[src/rtl/fire2_3_expand3_sched.sv]
// Sequencer for the shared fire2/fire3 expand-3x3 MAC array: layer enables, padded 3x3 ifm
// read address stream, delayed ofm write strobes and the inter-layer handshake.
module fire2_3_expand3_sched #(
  parameter int WOUT       = 64,
  parameter int W_IN       = 64,
  parameter int CHIN       = 16,
  parameter int KERNEL_DIM = 3,
  parameter int PAD        = 1,
  parameter int OFM_LAT    = 2,
  localparam int ADDR_W    = $clog2(CHIN * W_IN * W_IN),
  localparam int PIX_W     = $clog2(WOUT * WOUT)
) (
  input  logic              clk,
  input  logic              rst,
  input  logic              start,
  input  logic              fire2_finish,
  input  logic              fire3_finish,
  input  logic              ram_feedback_2,
  input  logic              ram_feedback_3,
  output logic              fire2_en,
  output logic              fire3_en,
  output logic              ifm_rd_en,
  output logic [ADDR_W-1:0] ifm_rd_addr,
  output logic              ifm_pad,
  output logic              ofm_wr_en,
  output logic [PIX_W-1:0]  ofm_wr_addr,
  output logic              busy,
  output logic              done
);
  localparam int NPIX   = WOUT * WOUT;
  localparam int PERIOD = KERNEL_DIM * KERNEL_DIM * CHIN + 1;
  localparam int T_W    = $clog2(PERIOD);
  localparam int CH_W   = (CHIN > 1) ? $clog2(CHIN) : 1;
  localparam int KX_W   = (KERNEL_DIM > 1) ? $clog2(KERNEL_DIM) : 1;
  localparam int KY_W   = $clog2(KERNEL_DIM + 1);
  localparam int C_W    = (WOUT > 1) ? $clog2(WOUT) : 1;

  typedef enum logic [2:0] {S_IDLE, S_RUN2, S_WAIT2, S_RUN3, S_WAIT3, S_DONE} state_t;

  state_t            state_q, state_d;
  logic [T_W-1:0]    t_q, t_d;
  logic [CH_W-1:0]   ch_q, ch_d;
  logic [KX_W-1:0]   kx_q, kx_d;
  logic [KY_W-1:0]   ky_q, ky_d;
  logic [PIX_W-1:0]  p_q, p_d;
  logic [C_W-1:0]    row_q, row_d, col_q, col_d;
  logic              last_q, last_d;
  logic              fin_seen_q, fin_seen_d, fb_seen_q, fb_seen_d;
  logic              fire2_en_q, fire2_en_d, fire3_en_q, fire3_en_d;
  logic              rd_en_q, rd_en_d, pad_q, pad_d, busy_q, busy_d, done_q, done_d;
  logic [ADDR_W-1:0] addr_q, addr_d;
  logic [OFM_LAT-1:0] dl_vld_q, dl_vld_d;
  logic [PIX_W-1:0]  dl_addr_q [OFM_LAT];
  logic [PIX_W-1:0]  dl_addr_d [OFM_LAT];

  logic run_q, run_d, in_layer, l3, fin_in, fb_in, bub, oob;
  int   y, x;

  always_comb begin
    state_d    = state_q;
    t_d        = t_q;
    ch_d       = ch_q;
    kx_d       = kx_q;
    ky_d       = ky_q;
    p_d        = p_q;
    row_d      = row_q;
    col_d      = col_q;
    last_d     = last_q;
    run_q      = (state_q == S_RUN2) || (state_q == S_RUN3);
    in_layer   = run_q || (state_q == S_WAIT2) || (state_q == S_WAIT3);
    l3         = (state_q == S_RUN3) || (state_q == S_WAIT3);
    fin_in     = l3 ? fire3_finish : fire2_finish;
    fb_in      = l3 ? ram_feedback_3 : ram_feedback_2;
    fin_seen_d = fin_seen_q | (in_layer & fin_in);
    fb_seen_d  = fb_seen_q | (in_layer & fb_in);
    bub        = run_q && !last_q && (t_q == T_W'(PERIOD - 1));

    // The last strobe of a layer is the only one still in flight after its final bubble.
    unique case (state_q)
      S_IDLE:  if (start) state_d = S_RUN2;
      S_RUN2:  if (last_q && dl_vld_q[OFM_LAT-1]) state_d = S_WAIT2;
      S_WAIT2: if (fin_seen_d && fb_seen_d) state_d = S_RUN3;
      S_RUN3:  if (last_q && dl_vld_q[OFM_LAT-1]) state_d = S_WAIT3;
      S_WAIT3: if (fin_seen_d && fb_seen_d) state_d = S_DONE;
      S_DONE:  state_d = S_IDLE;
      default: state_d = S_IDLE;
    endcase
    if (!in_layer || (state_d != state_q && !run_q)) begin
      fin_seen_d = 1'b0;
      fb_seen_d  = 1'b0;
    end

    run_d = (state_d == S_RUN2) || (state_d == S_RUN3);
    if (run_q && state_d == state_q) begin
      if (bub) begin
        t_d  = '0;
        ch_d = '0;
        kx_d = '0;
        ky_d = '0;
        if (p_q == PIX_W'(NPIX - 1)) begin
          last_d = 1'b1;
        end else begin
          p_d = p_q + PIX_W'(1);
          if (col_q == C_W'(WOUT - 1)) begin
            col_d = '0;
            row_d = row_q + C_W'(1);
          end else begin
            col_d = col_q + C_W'(1);
          end
        end
      end else if (!last_q) begin
        t_d = t_q + T_W'(1);
        if (ch_q == CH_W'(CHIN - 1)) begin
          ch_d = '0;
          if (kx_q == KX_W'(KERNEL_DIM - 1)) begin
            kx_d = '0;
            ky_d = ky_q + KY_W'(1);
          end else begin
            kx_d = kx_q + KX_W'(1);
          end
        end else begin
          ch_d = ch_q + CH_W'(1);
        end
      end
    end else if (!run_d || state_d != state_q) begin
      t_d    = '0;
      ch_d   = '0;
      kx_d   = '0;
      ky_d   = '0;
      p_d    = '0;
      row_d  = '0;
      col_d  = '0;
      last_d = 1'b0;
    end

    // Output registers are loaded from next-state counters so they align with t_q.
    y          = int'(row_d) + int'(ky_d) - PAD;
    x          = int'(col_d) + int'(kx_d) - PAD;
    oob        = (y < 0) || (y >= W_IN) || (x < 0) || (x >= W_IN);
    rd_en_d    = run_d && !last_d && (t_d != T_W'(PERIOD - 1));
    pad_d      = rd_en_d && oob;
    addr_d     = (rd_en_d && !oob) ? ADDR_W'((int'(ch_d) * W_IN + y) * W_IN + x) : '0;
    fire2_en_d = (state_d == S_RUN2) || (state_d == S_WAIT2);
    fire3_en_d = (state_d == S_RUN3) || (state_d == S_WAIT3);
    busy_d     = (state_d != S_IDLE);
    done_d     = (state_d == S_DONE);

    dl_vld_d[0]  = bub;
    dl_addr_d[0] = bub ? p_q : '0;
    for (int i = 1; i < OFM_LAT; i++) begin
      dl_vld_d[i]  = dl_vld_q[i-1];
      dl_addr_d[i] = dl_addr_q[i-1];
    end
  end

  always_ff @(posedge clk or posedge rst) begin
    if (rst) begin
      state_q    <= S_IDLE;
      t_q        <= '0;
      ch_q       <= '0;
      kx_q       <= '0;
      ky_q       <= '0;
      p_q        <= '0;
      row_q      <= '0;
      col_q      <= '0;
      last_q     <= 1'b0;
      fin_seen_q <= 1'b0;
      fb_seen_q  <= 1'b0;
      fire2_en_q <= 1'b0;
      fire3_en_q <= 1'b0;
      rd_en_q    <= 1'b0;
      pad_q      <= 1'b0;
      addr_q     <= '0;
      busy_q     <= 1'b0;
      done_q     <= 1'b0;
      dl_vld_q   <= '0;
      for (int i = 0; i < OFM_LAT; i++) dl_addr_q[i] <= '0;
    end else begin
      state_q    <= state_d;
      t_q        <= t_d;
      ch_q       <= ch_d;
      kx_q       <= kx_d;
      ky_q       <= ky_d;
      p_q        <= p_d;
      row_q      <= row_d;
      col_q      <= col_d;
      last_q     <= last_d;
      fin_seen_q <= fin_seen_d;
      fb_seen_q  <= fb_seen_d;
      fire2_en_q <= fire2_en_d;
      fire3_en_q <= fire3_en_d;
      rd_en_q    <= rd_en_d;
      pad_q      <= pad_d;
      addr_q     <= addr_d;
      busy_q     <= busy_d;
      done_q     <= done_d;
      dl_vld_q   <= dl_vld_d;
      for (int i = 0; i < OFM_LAT; i++) dl_addr_q[i] <= dl_addr_d[i];
    end
  end

  assign fire2_en    = fire2_en_q;
  assign fire3_en    = fire3_en_q;
  assign ifm_rd_en   = rd_en_q;
  assign ifm_pad     = pad_q;
  assign ifm_rd_addr = addr_q;
  assign ofm_wr_en   = dl_vld_q[OFM_LAT-1];
  assign ofm_wr_addr = dl_addr_q[OFM_LAT-1];
  assign busy        = busy_q;
  assign done        = done_q;
endmodule

[config.mk]
export PLATFORM = asap7
export DESIGN_NAME = fire2_3_expand3_sched
export DESIGN_NICKNAME = d
export VERILOG_FILES = /design/src/rtl/fire2_3_expand3_sched.sv
export SDC_FILE = /design/constraint.sdc
export NUM_CORES = 1
export LEC_CHECK = 0
export ABC_AREA = 1
export BUFFER_PORTS_ARGS = -buffer_cell BUFx2_ASAP7_75t_R
export CELL_PAD_IN_SITES_DETAIL_PLACEMENT = 1
export CELL_PAD_IN_SITES_GLOBAL_PLACEMENT = 1
export CORE_ASPECT_RATIO = 2
export CORE_MARGIN = 1.2
export CORE_UTILIZATION = 49
export CORNER = BC
export CTS_CLUSTER_DIAMETER = 25
export CTS_CLUSTER_SIZE = 24
export DETAILED_ROUTE_END_ITERATION = 8
export HOLD_SLACK_MARGIN = 5.0
export PLACE_DENSITY_LB_ADDON = 0.1
export SYNTH_ARGS = -nofsm -noshare
export SYNTH_HDL_FRONTEND = slang
export SYNTH_SLANG_ARGS = --single-unit
[constraint.sdc]
# times in ps, capacitances in fF
create_clock -name clk -period 600 [get_ports clk]
set_clock_uncertainty 5 [all_clocks]
set_input_delay 90 -clock clk [delete_from_list [all_inputs] [get_ports clk]]
set_output_delay 90 -clock clk [all_outputs]
set_load 1 [all_outputs]
== Word level (Yosys, flattened, before mapping) ==
Cells that the tools add are included.
Cells by class
  bitwise operators: 4
  add/sub/neg operators: 13
  eq/ne operators: 19
  reductions and logical operators: 32
  multiplexer cells: 51
  $lt $le $gt $ge: 4
Operators with widths (number)
  two-way mux 12 bit: 5
  two-way mux 6 bit: 10
  two-way mux 8 bit: 4
  two-way mux 2 bit: 12
  two-way mux 4 bit: 5
  adder 16 x 8 -> 16 bit: 1
  greater-or-equal comparator 8 bit, second input constant: 2
  < comparator 8 x 1 -> 1 bit, second input constant: 2
  two-way mux 16 bit: 1
  subtractor 7 x 1 -> 8 bit, second input constant: 2
  two-way mux 3 bit: 5
  one-hot mux 3 bit (5 select lines): 1
  adder 6 x 2 -> 7 bit: 2
  adder 12 x 1 -> 12 bit, second input constant: 1
  adder 6 x 1 -> 6 bit, second input constant: 2
  == test 12 bit, second input constant: 1
  == test 3 x 2 -> 1 bit, second input constant: 4
  logical OR 1 bit: 12
  adder 10 x 8 -> 10 bit: 1
  logical AND 1 bit: 10
  == test 3 bit, second input constant: 3
  adder 8 x 1 -> 8 bit, second input constant: 1
  == test 8 bit, second input constant: 1
  two-way mux 1 bit: 8
  17 further kinds: 27
Word-level totals
  output and inout bits: 35
  bits in registers: 94
  bits of input ports: 7
  logic and storage cells: 144

== Logic depth before layout (Yosys ltp) ==
Gate-level depths: netlist (run 1).
  word-level depth: 24
  depth in mapped cells: 25
  mapped depth without buffers: 24

== Worst setup path after synthesis (run 1) ==
Ideal clock, no wire load.
  kind: flip-flop to flip-flop
  from: reg state_q[0]
  to: reg addr_q[15] (netlist: ifm_rd_addr[15])
  period minus slack after synthesis: 468.7 ps
  setup time: 15.2 ps
  slack: 131.3 ps
  data required time: 579.8 ps
  cell stages (with the launch flop): 24
  arrival time: 448.4 ps
  path buffers: 1
  cells stage by stage: DFFASRHQNx1 > INVx3 > NAND2x2 > NOR2x1 > INVx3 > NOR2x1 > OA21x2 > BUFx4f > INVx3 > OAI21x1 > NAND2x1 > AND2x2 > FAx1 > INVx1 > NOR2x1 > NAND2x2 > AOI21x1 > INVx1 > FAx1 > FAx1 > AO21x1 > OAI21x1 > NAND2x1 > AOI21x1
On the way
  cells in the longest elaborated chain, start to end: 24
  elaborated cells on any way between the ends: 73
  those cells by class: 6 x add/sub; 4 x order compare; 9 x eq/ne; 30 x mux; 4 x bitwise; 20 x reduce/logical
RTL lines
  from (decl): line 40  | state_t state_q, state_d;
  from (signal assigned): line 179  | state_q <= state_d;
  == test 3 x 1 -> 1 bit or == test 3 x 2 -> 1 bit (tied branches): line 69, 79, 71
  logical OR 1 bit: line 69  | run_q = (state_q == S_RUN2) || (state_q == S_RUN3);
  logical OR 1 bit (2 in series): line 70  | in_layer = run_q || (state_q == S_WAIT2) || (state_q == S_WAIT3);
  bitwise AND 1 bit (on tied branches): line 74, 75
  bitwise OR 1 bit (on tied branches): line 74, 75
  logical AND 1 bit: line 82, 84
  two-way mux 3 bit (on tied branches): line 84, 82
  one-hot mux 3 bit (5 select lines): line 79  | unique case (state_q)
  [4 not listed]
  two-way mux 2 bit: line 125  | end else if (!run_d || state_d != state_q) begin
  two-way mux 2 bit (*): line 94  | if (run_q && state_d == state_q) begin
  via ky_d[1]: line 44  | logic [KY_W-1:0] ky_q, ky_d;
  adder 6 x 2 -> 7 bit (*): line 137  | y = int'(row_d) + int'(ky_d) - PAD;
  subtractor 7 x 1 -> 8 bit (*): line 137
  branches (longest 6 deep; another with adder 16 x 8 -> 16 bit)
  two-way mux 16 bit (*): line 142  | addr_d = (rd_en_d && !oob) ? ADDR_W'((int'(ch_d) * W_IN + y) * W_IN + x) : '0;
  via addr_d[15]: line 51  | logic [ADDR_W-1:0] addr_q, addr_d;
  to (signal assigned): line 194  | addr_q <= addr_d;
  to (decl): line 51
Mark *: on every way through the listed nets, which the timed path passes.
A chain may end at the register's enable or synchronous reset.

== Worst setup path in the final report (run 1) ==
  from: reg state_q[0]
  to: reg addr_q[15] (netlist: ifm_rd_addr[15])
On the way
  cells in the longest elaborated chain, start to end: 24
  elaborated cells on any way between the ends: 73
  those cells by class: 6 x add/sub; 4 x order compare; 9 x eq/ne; 30 x mux; 4 x bitwise; 20 x reduce/logical
RTL lines (line)
  branches (longest 23 deep; another with one-hot mux 3 bit (5 select lines))
  two-way mux 16 bit (*): 142
  via addr_d[15]: 51
Marks and branches as above.

==> summary.txt, run 1 <==
Synth
  • Synth top area cells: DFFASRHQNx1, NOR2x1, INVx1, AOI21x1, NAND2x1
  • Gate Count Post-Synth: 647
  • Async SR Flop Fraction: 100%
  • Synth top area share: 42.1%
  • Commonest cells in the netlist: INVx1, NOR2x1, DFFASRHQNx1
  • Mean Syn Cell Area: 0.131 sq um
  • Cell taking the most area after synthesis: DFFASRHQNx1
  • Register bit total from synthesis: between 90 and 100
  • Ys flop type: DFFASRHQNx1
  • Synth Cell Area: 84.7 sq um
  • Most numerous cell in the Yosys netlist: INVx1
  • Synthesis Warnings: 1
  • Sequential area share after synthesis: 42.1%
  • Unique cell type count in the Yosys netlist: 37

Die
  • Die width: 11.7 um
  • I/O pins: 42
  • Area of the core: 170 sq um
  • FP Rows: 68
  • Starting Density: 50.0%
  • Die height: 21.0 um
  • Die ar.: 246 sq um

Placement
  • Cell Area, Placed: 95.0 sq um
  • Port Buffers: approximately 40
  • Inst Count DP: a little over 900
  • DP HPWL: 1370 um
  • Placer Congestion: 0.593

Setup path
  • Critical Path RT: 631 ps
  • Worst setup EP type: flop
  • FF-to-FF End: ifm_rd_addr[15]
  • CP Launch Point: state_q[0]
  • Worst R2R Setup Slack: 80 ps
  • Kind of critical path: flop to flop
  • CP arrival: 552 ps
  • FF-to-FF path depth: 22
  • Crit-path max FO: 18
  • FF-to-FF Start: state_q[0]
  • CP startpoint kind: flop

Clock network
  • CTS root buf: BUFx4
  • Hold buffers post-CTS: 0
  • CTS Buf Count: 9
  • Clock buffer depth: 2
  • CTS Sinks: 94
  • Setup bufs post-CTS: 0
  • H-tree Lvls: 3
  • PostCTS Resize Cnt: 0
  • Worst skew pair latency: 50 ps
  • Clock Pin Slew Worst Setup and Hold Paths: 22 ps
  • CTS tree: built

Flow run
  • Max Cap Viol: 0

Timing
  • Crit path time final: 520 ps
  • Final setup viols: 0
  • Setup TNS Final: 0 ps
  • Fin crit share: 86.7%
  • Worst Tran Pin Value: 193 ps
  • Slew headroom: 39.8%
  • Final hold vios: 0
  • Max Transition Viols Final: 0
  • RSZ-0062 raised after global routing: false
  • Peak Freq: 1920 MHz

Global route
  • GR Overflow Total: 0
  • Vias in the first global route: 5789
  • GR Util All Layers: under 10%
  • Largest net degree at the start of global routing: 61
  • First-pass GRT wire length: 2730 um

Cells and area
  • Fin area: 96.7 sq um
  • Util after Layout: between 50 and 60%
  • Antenna cells: 0
  • Area Overhead vs Synth: 14.2%
  • Cell Count, Final, Fillers Out: 924
  • Nets: roughly 790
  • Layout cell share with drive strength beyond 1: 20.3%

Route
  • DRT iter0 DRCs: 109
  • Drt wl/cell: 1.79 um
  • Final WL: 1650 um
  • Via count: 5432
  • Drt via density: 5.88
  • Residual DRC count: 0
  • DR pass1 iterations: 3
  • DRT antenna net count: 0

Run status
  • Status: completed

Power and ir drop
  • Tot Pwr: 0.626 mW
  • Leak: approximately 47 nW
  • VDD IR max: 1.69 mV
  • P per Cell Area: 6480 nW/um^2

Hold path
  • Hold Crit Class: flop to flop
  • Hold Crit Start: dl_vld_q[0]
  • Hold path depth: 1
  • Hold Crit Endpoint: dl_vld_q[1]
-- layer usage --
layer	vias to the layer above	global-route usage [%]	wire length [um]
M5	0	2.42	43
M4	31	1.59	69
M3	138	23.1	1060
M6	0	0	0
M2	3117	14.1	480
M7	-	0	0
M1	2146	-	-
-- power breakdown --
| group | internal [mW] | switching [mW] | total [mW] |
|---|---|---|---|
| sequential | 0.166 | 0.0163 | 0.183 |
| combinational | 0.117 | 0.183 | 0.300 |
| clock | 0.0613 | 0.0826 | 0.144 |
-- area by class of cell --
type | instances | area (sq um)
Fill cell | 1286 | 72.8
Multi-Input combinational cell | 393 | 41.3
Sequential cell | 94 | 35.6
Inverter | 148 | 6.81
Tie cell | 94 | 4.11
Tap cell | 136 | 3.97
Timing Repair Buffer | 43 | 3.16
Clock buffer | 12 | 1.40
Clock inverter | 4 | 0.350
-- stage by stage --
stage                     hold WS, ps  worst slack (ps)
after detailed placement         26.5              84.4
after global placement           25.9              98.2
after floorplan                  25.8               131
final                            24.8              79.5
after global routing             26.4              58.1
after CTS                        24.6              78.9
-- state kept, by name, summed over array words and instances, names as in the netlist, 2 cells and up --
register,flops
ifm_rd_addr,16
dl_addr_d,12
ofm_wr_addr,12
p_q,12
t_q,8
col_q,6
row_q,6
ch_q,4
state_q,3
dl_vld_q,2
kx_q,2
ky_q,2
-- cell usage in the layout, fill, tap and decap left out, drive strengths merged, types with 3 or more instances in the layout --
cell and n:
INV 152, NOR2 106, DFFASRHQN 94, TIEHI 94, NAND2 65, BUF 55
AOI21 44, AND3 28, OAI21 28, AND2 23, AO21 23, OA21 18
XOR2 17, NAND3 7, OR4 6, NOR3 4, XNOR2 4, FA 4
AND4 3
-- worst max path at each step --
stage	slack, ps	end	cells past startpoint
4_1_cts	79	ifm_rd_addr[15]	22
2_1_floorplan	131	ifm_rd_addr[15]	23
5_1_grt	58	ifm_rd_addr[15]	22
6_report	80	ifm_rd_addr[15]	22
3_3_place_gp	98	ifm_rd_addr[15]	22
3_5_place_dp	84	ifm_rd_addr[15]	22
-- critical path, cell delays in order, from the launching register on --
cell	delay [ps]
DFFASRHQNx1	61
INVx3	13
NAND2x2	20
NOR2x1	19
INVx3	26
NOR2x1	28
OA21x2	26
INVx3	9
OAI21x1	16
NAND2x1	18
AND2x2	18
FAx1	13
INVx1	20
NOR2x1	16
NAND2x2	22
AOI21x1	15
INVx1	12
FAx1	18
FAx1	65
AO21x1	30
OAI21x1	7
NAND2x1	9
AOI21x1	9
-- cells by family (layout without fill, tap and decap cells) --
kind of cell             count (synthesis)  after routing  synth area share [%]
AND/OR/NAND/NOR                        247            247                  28.0
XOR/XNOR                                21             21                  3.97
other                                    1             94                0.0516
AO/OA/AOI/OAI                          121            121                  15.8
adder cells (fa/ha/maj)                  4              4                 0.964
buffers and inverters                  159            207                  9.15
flip-flops                              94             94                  42.1
Note: power is estimated with default switching activity, not from simulation.
==> run 2: changes to the inputs <==
CORE_MARGIN = unset   (was 1.2)
GPL_ROUTABILITY_DRIVEN = 0   (was unset)
==> run 2 against run 1 <==
Compared with the run above: worst setup slack lost 0.50 ps; fmax is essentially flat; highest routed layer unchanged; count of clock-buffer cells in the layout shrank 2; first-iteration DRC count shrank 21%; wire length grew 0.67%.
==> summary.txt, run 2 (synthesis gave the netlist of run 1 again) <==
Global route
  • GR Util All Layers: 9.20% (was 8.72%)
  • M4 Use GR: 1.73% (was 1.59%)
  • Global-route M2 utilization: 15.4% (was 14.1%)
  • Largest net degree at the start of global routing: 64 (was 61)
  • First-pass GRT wire length: 2700 um (was 2730 um)
  • Top Usage Layer GRT: M3 (unchanged)
  • M3 GRT Util: 23.8% (was 23.1%)
  • GR Overflow Total: 0 (unchanged)
  • Vias in the first global route: 5650 (was 5789)

Setup path
  • Critical Path RT: 631 ps (about the same)
  • CP Launch Point: state_q[0] (unchanged)
  • Critical-path cell list: INVx3 -> NAND2x2 -> NOR2x1 -> INVx3 -> NOR2x1 -> OA21x2 -> INVx3 -> OAI21x1 -> NAND2x1 -> AND2x2 -> FAx1 -> INVx1 -> NOR2x1 -> NAND2x2 -> AOI21x1 -> INVx1 -> FAx1 -> FAx1 -> AO21x1 -> OAI21x1 -> NAND2x1 -> AOI21x1 (unchanged)
  • Kind of critical path: flop to flop (unchanged)
  • Crit-path max FO: 18 (unchanged)
  • CP arrival: 552 ps (about the same)
  • CP peak stage delay: 64 ps (was 65 ps)
  • Worst R2R Setup Slack: 79 ps (was 80 ps)
  • CP startpoint kind: flop (unchanged)
  • FF-to-FF Start: state_q[0] (unchanged)
  • Critical path's slowest cell: FAx1 (unchanged)
  • Worst setup EP type: flop (unchanged)

Clock network
  • PostCTS Resize Cnt: 0 (unchanged)
  • H-tree Lvls: 3 (unchanged)
  • Setup bufs post-CTS: 0 (unchanged)
  • Worst skew pair latency: 50 ps (about the same)
  • CTS Buf Count: 9 (unchanged)
  • Clock buffer depth: 2 (unchanged)
  • CTS Sinks: 94 (unchanged)
  • CTS tree: built (unchanged)
  • Hold buffers post-CTS: 0 (unchanged)
  • CTS root buf: BUFx4 (unchanged)
  • Clock Pin Slew Worst Setup and Hold Paths: 21 ps (was 22 ps)

Cells and area
  • Area Overhead vs Synth: 13.9% (was 14.2%)
  • Most frequent cells in the layout: INVx1, NOR2x1, DFFASRHQNx1, TIEHIx1, NAND2x1 (unchanged)
  • FILL cells: 1301 (was 1286)
  • Cell Count, Final, Fillers Out: 923 (was 924)
  • Max reg flops: 16 (unchanged)
  • Layout cell share with drive strength beyond 1: 20.2% (was 20.3%)
  • Nets: 794 (unchanged)
  • Antenna cells: 0 (unchanged)
  • Commonest non-fill, non-tap cell in the layout: INVx1 (unchanged)

Timing
  • Crit path time final: 521 ps (was 520 ps)
  • Final setup viols: 0 (unchanged)
  • RSZ-0062 raised after global routing: false (unchanged)
  • Fin crit share: 86.8% (was 86.7%)
  • Final hold vios: 0 (unchanged)
  • Peak Freq: 1920 MHz (about the same)
  • Worst Tran Pin Value: 198 ps (was 193 ps)
  • Setup TNS Final: 0 ps (unchanged)
  • Slew headroom: 38.1% (was 39.8%)
  • Max Transition Viols Final: 0 (unchanged)

Die
  • Area of the core: 170 sq um (unchanged)
  • I/O pins: 42 (unchanged)
  • Die ar.: 233 sq um (was 246 sq um)
  • FP Rows: 68 (unchanged)
  • Starting Density: 50.0% (unchanged)
  • Die height: 20.6 um (was 21.0 um)
  • Die width: 11.3 um (was 11.7 um)

Power and ir drop
  • VDD IR max: 1.79 mV (was 1.69 mV)
  • Tot Pwr: 0.614 mW (was 0.626 mW)
  • Leak: 47.2 nW (was 47.4 nW)
  • P per Cell Area: 6360 nW/um^2 (was 6480 nW/um^2)

Route
  • Drt via density: 5.89 (was 5.88)
  • DRT antenna net count: 0 (unchanged)
  • Drt wl/cell: 1.80 um (was 1.79 um)
  • DRT iter0 DRCs: 86 (was 109)
  • Residual DRC count: 0 (unchanged)
  • Final WL: 1670 um (was 1650 um)
  • DR pass1 iterations: 3 (unchanged)
  • Via count: 5436 (was 5432)

Flow run
  • Max Cap Viol: 0 (unchanged)

Hold path
  • Hold Crit Start: dl_addr_d[0] (was dl_vld_q[0])
  • Hold Crit Class: flop to flop (unchanged)

Placement
  • DP HPWL: 1360 um (was 1370 um)
  • Port Buffers: 41 (unchanged)
  • Inst Count DP: 908 (unchanged)

Run status
  • Status: completed (unchanged)
==> run 2: report_power, final <==
| part | switching (mW) | internal (mW) |
|---|---|---|
| Combinational | 0.183 | 0.117 |
| Sequential | 0.0165 | 0.166 |
| Clock | 0.0829 | 0.0487 |
==> run 2: final timing paths <==
check | to | cells after the start
max | ifm_rd_addr[15] | 22
min | ofm_wr_addr[0] | 1
max reg2reg | ifm_rd_addr[15] | 22
min reg2reg | ofm_wr_addr[0] | 1
max in group asynchronous | state_q[2] | 3
min in group asynchronous | ofm_wr_addr[2] | 2
==> run 2: final cells by class <==
cell class,count,area [sq um],area share [%]
multi-input combinational,393,41.3,42.8
sequential,94,35.6,36.9
inverter,148,6.81,7.06
tie,94,4.11,4.26
tap,136,3.97,4.11
timing repair buffer,43,3.16,3.28
clock buffer,10,1.09,1.13
clock inverter,5,0.423,0.438
==> run 2: metrics by stage <==
| stage | utilization (%) | setup WS [ps] | hold slack, ps | instance area (sq um) |
|---|---|---|---|---|
| floorplan | - | 131 | 25.8 | 88.8 |
| global route | 56.9 | 59.5 | 25.1 | 96.5 |
| finish | 56.9 | 79.0 | 24.3 | 96.5 |
| CTS | 56.9 | 80.5 | 24.4 | 96.5 |
| detailed placement | 56.0 | 84.4 | 26.7 | 95.0 |
| global placement | 56.0 | 97.9 | 26.0 | 95.0 |
==> run 2: worst max-delay path, delay by kind of cell (launching register included) <==
family	cells	cell delay (ps)
buffers and inverters	5	79
adders and majority gates	3	95
DFF	1	61
AOI/OAI and AO/OA	6	105
and+or+nand+nor	8	151
==> run 2: routing by layer <==
| metal | vias to the layer above | wire [um] |
|---|---|---|
| M1 | 2145 | - |
| M2 | 3098 | 483 |
| M3 | 160 | 1070 |
| M4 | 33 | 71 |
| M5 | 0 | 41 |
| M6 | 0 | 0 |
| M7 | - | 0 |
==> run 3: changes to the inputs <==
BUFFER_PORTS_ARGS = -buffer_cell BUFx4_ASAP7_75t_R   (was -buffer_cell BUFx2_ASAP7_75t_R)
==> run 3 against run 2 <==
Compared with the run above: largest power group unchanged; fmax decreased by 0.53%; sequential power about the same; register-to-register slack got worse by 3 ps; first-iteration DRC count increased by 1.2%.
==> summary.txt, run 3 (synthesis gave the netlist of run 1 again) <==
Global route
  • GR Overflow Total: 0 (unchanged)
  • GR Util All Layers: 9.35% (was 9.20%)
  • First-pass GRT wire length: 2740 um (was 2700 um)
  • Vias in the first global route: 5693 (was 5650)
  • Largest net degree at the start of global routing: 60 (was 64)

Die
  • Starting Density: 50.0% (unchanged)
  • Die ar.: 233 sq um (unchanged)
  • I/O pins: 42 (unchanged)
  • Die width: 11.3 um (unchanged)
  • Die height: 20.6 um (unchanged)
  • FP Rows: 68 (unchanged)
  • Area of the core: 170 sq um (unchanged)

Clock network
  • Hold buffers post-CTS: 0 (unchanged)
  • CTS Sinks: 94 (unchanged)
  • CTS Buf Count: 9 (unchanged)
  • PostCTS Resize Cnt: 0 (unchanged)
  • H-tree Lvls: 3 (unchanged)
  • Clock Pin Slew Worst Setup and Hold Paths: 22 ps (was 21 ps)
  • Clock buffer depth: 2 (unchanged)
  • Worst skew pair latency: 50 ps (about the same)
  • CTS tree: built (unchanged)
  • Setup bufs post-CTS: 0 (unchanged)
  • CTS root buf: BUFx4 (unchanged)

Cells and area
  • Commonest non-fill, non-tap cell in the layout: INVx1 (unchanged)
  • Nets: 794 (unchanged)
  • Antenna cells: 0 (unchanged)
  • Most frequent cells in the layout: INVx1, NOR2x1, DFFASRHQNx1, TIEHIx1, NAND2x1 (unchanged)
  • FILL cells: 1295 (was 1301)
  • Area Overhead vs Synth: 15.9% (was 13.9%)
  • Layout cell share with drive strength beyond 1: 20.3% (was 20.2%)
  • Util after Layout: 58.0% (was 56.9%)
  • Max reg flops: 16 (unchanged)

Timing
  • Final setup viols: 0 (unchanged)
  • Final hold vios: 0 (unchanged)
  • RSZ-0062 raised after global routing: false (unchanged)
  • Slew headroom: 56.2% (was 38.1%)
  • Crit path time final: 524 ps (was 521 ps)
  • Peak Freq: 1910 MHz (was 1920 MHz)
  • Fin crit share: 87.3% (was 86.8%)
  • Setup TNS Final: 0 ps (unchanged)
  • Max Transition Viols Final: 0 (unchanged)
  • Worst Tran Pin Value: 140 ps (was 198 ps)
  • Hold WS: 23.0 ps (was 24.3 ps)

Power and ir drop
  • Clock Power Share: 25.2% (was 21.4%)
  • Seq pwr share: 28.3% (was 29.8%)
  • P per Cell Area: 6590 nW/um^2 (was 6360 nW/um^2)
  • Gate power share: 46.5% (was 48.8%)
  • P_sw: 0.281 mW (was 0.282 mW)
  • Leak: 49.4 nW (was 47.2 nW)
  • Internal power component: 0.366 mW (was 0.332 mW)
  • Tot Pwr: 0.647 mW (was 0.614 mW)
  • VDD IR max: 1.81 mV (was 1.79 mV)
  • Switching Fraction: 43.4% (was 45.9%)

Setup path
  • CP arrival: 554 ps (was 552 ps)
  • Critical Path RT: 631 ps (about the same)
  • CP startpoint kind: flop (unchanged)
  • Kind of critical path: flop to flop (unchanged)
  • Worst setup EP type: flop (unchanged)
  • Crit-path max FO: 18 (unchanged)

Run status
  • Status: completed (unchanged)

Route
  • Residual DRC count: 0 (unchanged)
  • Drt wl/cell: 1.81 um (was 1.80 um)
  • DRT antenna net count: 0 (unchanged)
  • Final WL: 1670 um (about the same)
  • DR pass1 iterations: 3 (unchanged)
  • Drt via density: 5.86 (was 5.89)
  • Via count: 5414 (was 5436)
  • DRT iter0 DRCs: 87 (was 86)

Hold path
  • Hold Crit Class: flop to flop (unchanged)

Flow run
  • Max Cap Viol: 0 (unchanged)

Placement
  • Port Buffers: 41 (unchanged)
  • DP HPWL: 1380 um (was 1360 um)
==> run 3: changes by cell type in the layout (fill, tap and decap cells not counted) <==
cell	before	now
BUFx12	0	3
BUFx2	41	1
BUFx4	9	50
INVx3	7	5
INVx4	3	1
INVx5	1	2
==> run 3: power by group through the flow <==
stage	clock (mW)	combinational (mW)	sequential, mW
floorplan	0	0.273	0.185
global placement	0	0.293	0.187
detailed placement	0	0.299	0.188
CTS	0.165	0.300	0.183
global route	0.172	0.313	0.184
finish	0.163	0.301	0.183
==> run 3: layout make-up <==
class | count | area (sq um) | share of cell area (%)
Multi-Input combinational cell | 393 | 41.3 | 42.0
Tie cell | 94 | 4.11 | 4.18
Clock inverter | 2 | 0.204 | 0.208
Sequential cell | 94 | 35.6 | 36.3
Timing Repair Buffer | 43 | 4.36 | 4.44
Tap cell | 136 | 3.97 | 4.04
Clock buffer | 14 | 1.87 | 1.90
Inverter | 148 | 6.81 | 6.93
==> run 3: critical path, stage by stage (launching register included) <==
cell and delay (ps):
DFFASRHQNx1 61, INVx3 12, NAND2x2 20, NOR2x1 20, INVx3 27, NOR2x1 29, OA21x2 27, INVx3 9
OAI21x1 16, NAND2x1 17, AND2x2 18, FAx1 13, INVx1 19, NOR2x1 17, NAND2x2 22, AOI21x1 16
INVx1 13, FAx1 19, FAx1 66, AO21x1 30, OAI21x1 7, NAND2x1 9, AOI21x1 9
==> run 3: path summary, 6_finish.rpt <==
path | from | end | slack, ps | cells past startpoint
worst min-delay path | dl_addr_d[0] | ofm_wr_addr[0] | 23 | 1
worst min register to register | dl_addr_d[0] | ofm_wr_addr[0] | 23 | 1
max in group asynchronous | rst | p_q[6] | 423 | 3
worst max-delay path | state_q[0] | ifm_rd_addr[15] | 76 | 22
min in group asynchronous | rst | last_q | 57 | 2
worst max register to register | state_q[0] | ifm_rd_addr[15] | 76 | 22
==> run 3: per-layer routing <==
layer  track usage, %  routed length [um]  up-vias
M7                  0                   0        -
M6                  0                   0        0
M5               2.21                  36        0
M4               1.77                  69       30
M3               24.5                1080      156
M2               15.6                 479     3082
M1                  -                   -     2146
==> run 3: metrics by stage <==
step / instance area [sq um] / worst slack (ps) / cells
final: 98.3 / 76.2 / 924
after global placement: 96.2 / 98.7 / 908
after global routing: 98.3 / 52.4 / 924
after detailed placement: 96.2 / 80.0 / 908
after floorplan: 88.8 / 131 / 740
after CTS: 98.3 / 76.5 / 924
